### src/rtl/neuron_pkg.sv
// Shared types and constants for the neuron pre-activation MAC.
package neuron_pkg;

    localparam int OPND_W   = 8;
    localparam int PROD_W   = 16;
    localparam int BIAS_W   = 16;
    localparam int OUT_W    = 9;
    localparam int CLIP_MAX = 127;
    localparam int CLIP_MIN = -127;

    typedef enum logic [1:0] {
        ST_IDLE,
        ST_ACC,
        ST_OUT
    } state_t;

endpackage

### src/rtl/neuron_clip.sv
// Combinational floor-shift and symmetric clip of the accumulator into the
// 9-bit sigmoid input range; flags when the clip limits were applied.
module neuron_clip
    import neuron_pkg::*;
#(
    parameter int ACC_W     = 20,
    parameter int OUT_SHIFT = 4
) (
    input  logic signed [ACC_W-1:0] acc,
    output logic signed [OUT_W-1:0] x,
    output logic                    clipped
);

    localparam logic signed [ACC_W-1:0] HI = ACC_W'(CLIP_MAX);
    localparam logic signed [ACC_W-1:0] LO = ACC_W'(CLIP_MIN);

    logic signed [ACC_W-1:0] sh;

    always_comb begin
        // arithmetic shift rounds toward negative infinity
        sh      = acc >>> OUT_SHIFT;
        x       = sh[OUT_W-1:0];
        clipped = 1'b0;
        if (sh > HI) begin
            x       = OUT_W'(CLIP_MAX);
            clipped = 1'b1;
        end else if (sh < LO) begin
            x       = OUT_W'(CLIP_MIN);
            clipped = 1'b1;
        end
    end

endmodule

### src/rtl/neuron_mac.sv
// Neuron pre-activation MAC: bias + sum(a*w), wrapped at ACC_W, shifted and clipped.
// Define NEURON_MAC_SAT_CNT_EN to add the saturating clip counter port sat_cnt.
module neuron_mac
    import neuron_pkg::*;
#(
    parameter int ACC_W     = 20,
    parameter int OUT_SHIFT = 4
) (
    input  logic                     clk,
    input  logic                     rst_n,
    input  logic                     in_valid,
    output logic                     in_ready,
    input  logic signed [OPND_W-1:0] in_a,
    input  logic signed [OPND_W-1:0] in_w,
    input  logic                     in_last,
    input  logic signed [BIAS_W-1:0] bias,
    output logic                     out_valid,
    input  logic                     out_ready,
    output logic signed [OUT_W-1:0]  out_x,
`ifdef NEURON_MAC_SAT_CNT_EN
    output logic [15:0]              sat_cnt,
`endif
    output logic                     busy
);

    state_t                  state, state_nxt;
    logic signed [ACC_W-1:0] acc, base, acc_nxt;
    logic signed [PROD_W-1:0] prod;
    logic signed [OUT_W-1:0] clip_x;
    logic                    clip_hit;
    logic                    beat;

    assign in_ready  = (state != ST_OUT) || out_ready;
    assign beat      = in_valid && in_ready;
    assign out_valid = (state == ST_OUT);
    assign busy      = (state != ST_IDLE);

    // Any beat outside ACC starts a new neuron, so bias replaces the old sum.
    always_comb begin
        prod    = in_a * in_w;
        base    = (state == ST_ACC) ? acc
                                    : {{(ACC_W-BIAS_W){bias[BIAS_W-1]}}, bias};
        acc_nxt = base + {{(ACC_W-PROD_W){prod[PROD_W-1]}}, prod};
    end

    neuron_clip #(
        .ACC_W    (ACC_W),
        .OUT_SHIFT(OUT_SHIFT)
    ) u_clip (
        .acc    (acc_nxt),
        .x      (clip_x),
        .clipped(clip_hit)
    );

    always_comb begin
        state_nxt = state;
        if (state == ST_OUT && out_ready)
            state_nxt = ST_IDLE;
        if (beat)
            state_nxt = in_last ? ST_OUT : ST_ACC;
    end

    always_ff @(posedge clk or negedge rst_n) begin
        if (!rst_n) begin
            state <= ST_IDLE;
            acc   <= '0;
            out_x <= '0;
        end else begin
            state <= state_nxt;
            if (beat)
                acc <= acc_nxt;
            if (beat && in_last)
                out_x <= clip_x;
        end
    end

`ifdef NEURON_MAC_SAT_CNT_EN
    always_ff @(posedge clk or negedge rst_n) begin
        if (!rst_n)
            sat_cnt <= '0;
        else if (beat && in_last && clip_hit && sat_cnt != 16'hFFFF)
            sat_cnt <= sat_cnt + 16'd1;
    end
`endif

endmodule
### config.mk
export PLATFORM = ihp-sg13g2
export DESIGN_NAME = neuron_mac
export DESIGN_NICKNAME = d
export VERILOG_FILES = /design/src/rtl/neuron_pkg.sv /design/src/rtl/neuron_clip.sv /design/src/rtl/neuron_mac.sv
export SDC_FILE = /design/constraint.sdc
export NUM_CORES = 1
export LEC_CHECK = 0
export BUFFER_PORTS_ARGS = -buffer_cell sg13g2_buf_1
export CORE_MARGIN = 22
export CORE_UTILIZATION = 42
export DETAILED_ROUTE_END_ITERATION = 10
export PLACE_DENSITY = 0.68
export REMOVE_ABC_BUFFERS = 1
export SYNTH_ARGS = -nofsm -noshare
export SYNTH_HDL_FRONTEND = slang
export SYNTH_SLANG_ARGS = --single-unit
### constraint.sdc
create_clock -name clk -period 6.01 [get_ports clk]
set_clock_uncertainty 0.05 [all_clocks]
set_input_delay 1.202 -clock clk [delete_from_list [all_inputs] [get_ports clk]]
set_output_delay 1.202 -clock clk [all_outputs]
set_load 0.01 [all_outputs]
==> results of run 1 <==
## synthesized netlist by cell type, types with 16 or more instances
cell      count  area, µm²
nand4_1      19        207
nor3_1       26        236
a21o_1       49        622
nand2b_1     21        191
dfrbpq_1     30       1470
xnor2_1      91       1320
a221oi_1     16        232
nor2b_1      18        163
and2_1       43        390
inv_1        28        152
a21oi_1      76        689
buf_1        38        276
nand3_1      34        308
o21ai_1     109        989
or2_1        23        209
nand2_1     128        929
a22oi_1      32        347
xor2_1       32        464
nor2_1       70        508
mux2_1       35        635
buf_2        20        181
## metrics by stage
stage / setup slack (ns) / util, %
after floorplan: 1.02 / -
after global placement: 0.325 / 42.1
after detailed placement: 0.283 / 42.1
after CTS: 0.457 / 42.9
after global routing: 0.0400 / 43.0
final: 0.535 / 43.0
## critical path, delay by kind of cell
family	cells	cell delay (ns)
compound gates	6	0.88
simple gates	9	1.11
buf+inv	5	0.73
xor+xnor	8	1.51
## cell families (layout without fill, tap and decap cells)
| family | Yosys count | count (layout) |
|---|---|---|
| AND/OR/NAND/NOR | 447 | 447 |
| AO/OA/AOI/OAI | 287 | 287 |
| XOR/XNOR | 123 | 123 |
| buffers and inverters | 115 | 157 |
| multiplexers | 35 | 35 |
| flip-flops | 30 | 30 |
## power breakdown
part           total [mW]  switching (mW)  internal, mW
registers           0.437          0.0340         0.403
clock network       0.168          0.0568         0.110
logic                1.35           0.766         0.585
## area by class of cell
| cell class | instances | area, µm² | share of cell area (%) |
|---|---|---|---|
| Timing Repair Buffer | 117 | 858 | 7.12 |
| Sequential cell | 30 | 1470 | 12.2 |
| Inverter | 29 | 160 | 1.32 |
| Clock buffer | 9 | 212 | 1.76 |
| Clock inverter | 2 | 10.9 | 0.0903 |
| Multi-Input combinational cell | 892 | 9350 | 77.5 |
## registers in the layout, indices dropped and copies added, names as in the netlist
name / count
acc: 20
out_x: 8
state: 2
## final timing paths
| check | startpoint | cells after the start | end | slack (ns) |
|---|---|---|---|---|
| min in group asynchronous | rst_n | 1 | out_x[1] | 1.25 |
| hold reg to reg | acc[11] | 2 | acc[11] | 0.23 |
| setup reg to reg | state[0] | 26 | out_x[5] | 2.16 |
| setup / recovery | in_w[4] | 28 | out_x[5] | 0.54 |
| hold / removal | acc[11] | 2 | acc[11] | 0.23 |
| max in group asynchronous | rst_n | 3 | acc[16] | 4.17 |
## what timing repair did
item                                    CTS  global route
gates resized for setup                   0             0
setup buffers                             0             4
endpoints found under the setup margin    0             7
## layer usage
layer	share of wire (%)	wire length, µm	GRT usage (%)
Metal5	0.0087	2	0
Metal2	48	11000	15.0
Metal4	3.1	714	0.0394
Metal3	49	11200	11.8
==> flow_summary.toml, run 1 <==
[timing]
drv_slew = 0
drv_fanout = 0
worstMarginPinSlew_ns = 0.554
period_needed_ns = 5.47
rsz0062_at_grt = "no"
finalHoldViolCount = 0
finalSetupViolations = 0
fmax_mhz = 183
whs_ns = 0.231
post-route-period-util_pct = 91.1
fin_tns_setup_ns = 0
slew_headroom_pct = 77.9

[synth]
synth_ff_type = "dfrbpq_1"
avgSynthCellArea_um2 = 11.5
synthDistinctLibCells = 39
synth_simple_gate_area_share_pct = 33.2
ys_warn_count = 1
synth_area_mm2 = 0.0120
synth_comb_area_leader = "simple AND/OR/NAND/NOR gates"
synth_compound_area_share_pct = 24.7
syn_inst = 1037
synth.area.mux_share_pct = 5.31
synth-xor-area-share_pct = 14.9
synth-seq-cells = 30
ys_seq_area_share_pct = 12.3

[clocking]
holdBufCountCts = 0
clk_path_buf_depth = 2
clock-sinks = 30
ctsRootBufferMaster = "buf_8"
clk_latency_ns = 0.17
cts_buffers = 9
clk_pin_slew_ns = 0.02
tritoncts = "done"
htree_levels = 3

[layout]
final_nets = 1116
fin_cells = 1079
drive_above_1_share_pct = 3.06
syn_to_final_growth_pct = 0.834
n_fill_cell = 1848
final_common_cell = "nand2_1"
layout_common_cells = "128 x nand2_1, 112 x buf_1, 109 x o21ai_1, 91 x xnor2_1, 76 x a21oi_1"
design_area_mm2 = 0.0121
antenna_cells = 0

[critical_path]
crit_type = "in2reg"
crit_fanout = 8
critPathLaunchType = "input pin"
crit_slowest_cell = "xor2_1"
endpoint_kind = "flop"
cp_common_cell = "xnor2_1"
crit_required_ns = 6.01
max_stage_delay_ns = 0.30
cp_data_arrival_time_ns = 5.47

[grt]
antenna_found_initial = 0
grtUsageTotal_pct = 6.63
overflow = 0
first_global_vias = 6935
grt_pass1_wl_um = 37500
grt_start_max_net_pins = 9

[routing]
dr.pass1.iters = 5
avgViaCountPerCell = 6.46
num_vias = 6967
drc = 0
drtIter0Drc = 296
ant_nets = 0
wl_per_cell_um = 21.2
drt_wl_total_um = 22900

[die]
start_util_pct = 42.7
die_height_um = 213
core_mm2 = 0.0280
die_w_um = 213
die_area_mm2 = 0.0453
row_count = 44
ios = 49
taps = 0

[min_path]
hp-class = "reg2reg"

[power]
power.leakage_nw = 1030
finalPower_mw = 1.96
ir_drop_mv = 4.66
powerDensity_mw_per_mm2 = 162

[placement]
numPortBuffers = 48
gp_congestion = 0.516
dp_cells = 1064
place_area_mm2 = 0.0118
dp_hpwl_um = 19300

[flow_run]
maxCapViolCount = 0

[run_status]
status = "completed"
No activity file was read; power rests on OpenSTA's default activity.
==> run 2: changes to the inputs <==
--- a/config.mk
+++ b/config.mk
@@ -13,4 +13,5 @@
 export REMOVE_ABC_BUFFERS = 1
 export SYNTH_ARGS = -nofsm -noshare
 export SYNTH_HDL_FRONTEND = slang
+export SYNTH_HIERARCHICAL = 1
 export SYNTH_SLANG_ARGS = --single-unit
==> flow_summary.toml, run 2 <==
[die]
taps = 0
start_util_pct = 42.5
core_mm2 = 0.0266
die_height_um = 208
ios = 49
row_count = 43
die_area_mm2 = 0.0433
die_w_um = 208

[routing]
avgViaCountPerCell = 6.21
drc = 0
drt_wl_total_um = 21400
wl_per_cell_um = 21.3
ant_nets = 0
num_vias = 6252
drtIter0Drc = 294
dr.pass1.iters = 4

[layout]
final_nets = 1044
drive_above_1_share_pct = 3.58
antenna_cells = 0
n_fill_cell = 1762
fin_cells = 1006
design_area_mm2 = 0.0116
final_common_cell = "nand2_1"
syn_to_final_growth_pct = 2.18
final_util_pct = 43.4
largest_register_ffs = 20
layout_common_cells = "127 x nand2_1, 107 x buf_1, 104 x xnor2_1, 89 x o21ai_1, 66 x nor2_1"
regMostFlops = "acc"
reg_top3 = "acc: 20 flops, out_x: 9 flops, state: 2 flops"

[critical_path]
regToRegEndpoint = "out_x[5]"
endpoint_kind = "flop"
crit_fanout = 8
critPathLaunchType = "input pin"
max_stage_delay_ns = 0.27
crit_slowest_cell = "o21ai_1"
worstReg2RegStart = "state[0]"
cp_common_cell = "o21ai_1"
r2r_slack_ns = 1.70
r2r_cells = 26
crit_start = "in_a[2]"
crit_required_ns = 6.01
cp_data_arrival_time_ns = 5.55
crit_type = "in2reg"

[timing]
drv_slew = 0
worstMarginPinSlew_ns = 0.411
period_needed_ns = 5.56
finalSetupViolations = 0
post-route-period-util_pct = 92.5
finalHoldViolCount = 0
fin_tns_setup_ns = 0
setup_ws_ns = 0.452
slew_headroom_pct = 83.6
drv_fanout = 0
rsz0062_at_grt = "no"
fmax_mhz = 180

[grt]
antenna_found_initial = 0
overflow = 0
grt_start_max_net_pins = 9
first_global_vias = 6224
grtUsageTotal_pct = 6.64
grt_pass1_wl_um = 35200

[clocking]
htree_levels = 3
clk_path_buf_depth = 2
cts_buffers = 9
clock-sinks = 31
tritoncts = "done"
clk_latency_ns = 0.17
clk_pin_slew_ns = 0.02
ctsRootBufferMaster = "buf_8"

[power]
powerDensity_mw_per_mm2 = 176
power.share.switching_pct = 43.5
power.leakage_nw = 975
ir_drop_mv = 4.84
comb_power_share_pct = 68.6
power.internal_mw = 1.15
seq_power_share_pct = 23.0
p_clk_share_pct = 8.4
p_switching_mw = 0.884

[placement]
gp_congestion = 0.514
dp_slack_ns = 0.191
place_area_mm2 = 0.0113
numPortBuffers = 48
dp_cells = 994
dp_hpwl_um = 18000

[synth]
syn_inst = 951
avgSynthCellArea_um2 = 11.9
synth_area_mm2 = 0.0113
ys_warn_count = 4

[min_path]
hp-class = "reg2reg"
worstHoldStart = "acc[1]"
hold_end = "acc[1]"
hold_depth = 2

[run_status]
status = "completed"

[flow_run]
maxCapViolCount = 0
run 2: changes by cell type in the layout (fill, tap and decap cells not counted), sizes merged, moves of 5 or more:
cell and change:
and3 -8, nand2b +9, a21oi -11, mux2 +16, nor2 -5, o21ai -20, nor3 -9, xnor2 +13
a21o -22, a221oi +9, a22oi -15, and2 -7, nand4 -8
run 2: how the worst max path moves through the flow:
stage                to  slack, ns  cells after the start
2_1_floorplan  out_x[0]       1.17                     26
3_3_place_gp   out_x[4]       0.38                     27
3_5_place_dp   out_x[5]       0.19                     27
4_1_cts        out_x[5]       0.35                     27
5_1_grt        out_x[5]       0.05                     28
6_report       out_x[5]       0.45                     28
run 2: power by group through the flow:
| stage | combinational [mW] | clock [mW] | sequential [mW] |
|---|---|---|---|
| 4_1_cts | 1.38 | 0.172 | 0.468 |
| 2_1_floorplan | 1.11 | 0 | 0.462 |
| 3_3_place_gp | 1.35 | 0 | 0.468 |
| 3_5_place_dp | 1.38 | 0 | 0.469 |
| 6_report | 1.39 | 0.170 | 0.467 |
| 5_1_grt | 1.54 | 0.181 | 0.476 |
run 2: worst max-delay path, delay by kind of cell:
kind	cells	cell delay, ns
multiplexers	1	0.10
XOR/XNOR	2	0.40
AND/OR/NAND/NOR	6	0.95
AO/OA/AOI/OAI	16	2.41
buffers and inverters	3	0.49
run 2: through the flow:
step | hold slack (ns) | total power, mW
final | 0.254 | 2.03
after global routing | 0.269 | 2.20
after CTS | 0.257 | 2.02
after detailed placement | 0.255 | 1.85
after global placement | 0.242 | 1.82
after floorplan | 0.229 | 1.57
run 2: area by class of cell:
class | count | area, µm² | area share [%]
multi-input cells | 820 | 8790 | 76.1
repair buffers | 114 | 855 | 7.40
inverters | 31 | 169 | 1.46
clock inverters | 1 | 5.44 | 0.0471
flip-flops and latches | 31 | 1520 | 13.1
clock buffers | 9 | 212 | 1.84
run 2: metal layers:
metal	vias to the layer above	wire, µm	GRT usage, %
Metal1	3383	-	-
Metal2	2790	10700	15.9
Metal3	79	10200	11.1
Metal4	0	500	0.0519
Metal5	-	0	0
run 2: timing repair:
item / CTS / global route
hold buffers: 0 / 0
endpoints found under the setup margin: 0 / 7
setup buffers: 0 / 2
gates resized for setup: 0 / 0
==> run 3: changes to the inputs <==
--- a/config.mk
+++ b/config.mk
@@ -5,11 +5,12 @@
 export SDC_FILE = /design/constraint.sdc
 export NUM_CORES = 1
 export LEC_CHECK = 0
+export ABC_AREA = 1
 export BUFFER_PORTS_ARGS = -buffer_cell sg13g2_buf_1
 export CORE_MARGIN = 22
 export CORE_UTILIZATION = 42
 export DETAILED_ROUTE_END_ITERATION = 10
-export PLACE_DENSITY = 0.68
+export PLACE_DENSITY = 0.69
 export REMOVE_ABC_BUFFERS = 1
 export SYNTH_ARGS = -nofsm -noshare
 export SYNTH_HDL_FRONTEND = slang
==> flow_summary.toml, run 3 <==
[die]
die_area_mm2 = 0.0377
start_util_pct = 42.9
die_w_um = 194
row_count = 39
taps = 0
ios = 49
core_mm2 = 0.0221
die_height_um = 194

[layout]
layout_common_cells = "159 x nand2_1, 109 x inv_1, 88 x xnor2_1, 71 x buf_1, 70 x nor2_1"
n_fill_cell = 1458
fin_cells = 913
reg_top3 = "acc: 20 flops, out_x: 9 flops, state: 2 flops"
final_nets = 951
design_area_mm2 = 0.00977
syn_to_final_growth_pct = 3.10
final_common_cell = "nand2_1"
largest_register_ffs = 20
regMostFlops = "acc"
antenna_cells = 0
final_util_pct = 44.3
drive_above_1_share_pct = 11.7

[power]
seq_power_share_pct = 19.3
finalPower_mw = 2.31
ir_drop_mv = 7.57
powerDensity_mw_per_mm2 = 236
power.internal_mw = 1.21
p_clk_share_pct = 7.3
power.leakage_nw = 800
comb_power_share_pct = 73.4
p_switching_mw = 1.10
power.share.switching_pct = 47.6

[grt]
overflow = 0
antenna_found_initial = 0
grt_pass1_wl_um = 26100
grtUsageTotal_pct = 5.68
first_global_vias = 4889
grt_start_max_net_pins = 9

[critical_path]
crit_cells = 40
cp_common_cell = "nand2_2"
crit_fanout = 6
worstReg2RegStart = "state[1]"
endpoint_kind = "flop"
r2r_cells = 41
crit_type = "in2reg"
regToRegEndpoint = "out_x[5]"
r2r_slack_ns = 2.39
worstSetupEndpoint = "out_x[4]"
critPathLaunchType = "input pin"
max_stage_delay_ns = 0.21
cp_num_buf_inv = 4
crit_start = "in_w[0]"
cp_data_arrival_time_ns = 4.89
crit_slowest_cell = "xor2_1"
critPathTopFamily = "simple AND/OR/NAND/NOR gates"
crit_required_ns = 6.01

[placement]
place_area_mm2 = 0.00955
dp_cells = 903
gp_congestion = 0.474
dp_hpwl_um = 13600
numPortBuffers = 48
dp_slack_ns = 0.969

[routing]
ant_nets = 0
drc = 0
num_vias = 4815
avgViaCountPerCell = 5.27
drt_wl_total_um = 15500
wl_metal4_um = 115
wl_per_cell_um = 17.0
wl_metal3_um = 6730
wl_metal2_um = 8630
drtIter0Drc = 170
dr.pass1.iters = 4

[clocking]
clk_path_buf_depth = 2
clock-sinks = 31
holdBufCountCts = 0
cts-resized-gates = 0
ctsRootBufferMaster = "buf_8"
clk_pin_slew_ns = 0.02
clk_latency_ns = 0.17
cts_setup_buffers = 0
cts_buffers = 9
htree_levels = 3
tritoncts = "done"

[timing]
whs_ns = 0.248
drv_slew = 0
fmax_mhz = 205
fin_tns_setup_ns = 0
rsz0062_at_grt = "no"
worstMarginPinSlew_ns = 0.284
slew_headroom_pct = 88.7
finalHoldViolCount = 0
finalSetupViolations = 0
setup_ws_ns = 1.12
drv_fanout = 0
post-route-period-util_pct = 81.3
period_needed_ns = 4.89

[synth]
ys_warn_count = 4
avgSynthCellArea_um2 = 11.0
syn_inst = 859
synth_area_mm2 = 0.00948

[min_path]
hp-class = "reg2reg"

[flow_run]
maxCapViolCount = 0

[run_status]
status = "completed"
## run 3: layer usage
layer | track usage (%) | part of all wire [%]
Metal4 | 0 | 0.74
Metal5 | 0 | 0
Metal2 | 13.9 | 56
Metal3 | 9.36 | 43
## run 3: final cells by class
cell class | instances | area, µm² | area share [%]
Clock inverter | 1 | 5.44 | 0.0557
Sequential cell | 31 | 1520 | 15.5
Timing Repair Buffer | 71 | 515 | 5.27
Clock buffer | 9 | 212 | 2.17
Multi-Input combinational cell | 680 | 6820 | 69.8
Inverter | 121 | 700 | 7.17
## run 3: power by group through the flow
stage | Combinational [mW] | Clock [mW] | Sequential (mW)
finish | 1.70 | 0.169 | 0.445
global route | 1.92 | 0.182 | 0.452
CTS | 1.70 | 0.172 | 0.447
detailed placement | 1.70 | 0 | 0.448
global placement | 1.67 | 0 | 0.448
floorplan | 1.42 | 0 | 0.449
## run 3: worst min-delay path by stage
stage | slack, ns | cells past startpoint | from | to
6_report | 0.25 | 2 | acc[5] | acc[5]
5_1_grt | 0.26 | 2 | acc[8] | acc[8]
4_1_cts | 0.25 | 2 | acc[3] | acc[3]
3_5_place_dp | 0.24 | 2 | acc[3] | acc[3]
3_3_place_gp | 0.24 | 2 | acc[3] | acc[3]
2_1_floorplan | 0.23 | 2 | acc[3] | acc[3]
## run 3: worst reg2reg max path: cells and delay by family, from the launching register on
family	cells	stage delay, ns
compound gates	7	0.70
mux	1	0.10
flops	1	0.17
simple gates	25	1.73
buf+inv	6	0.45
xor+xnor	2	0.28
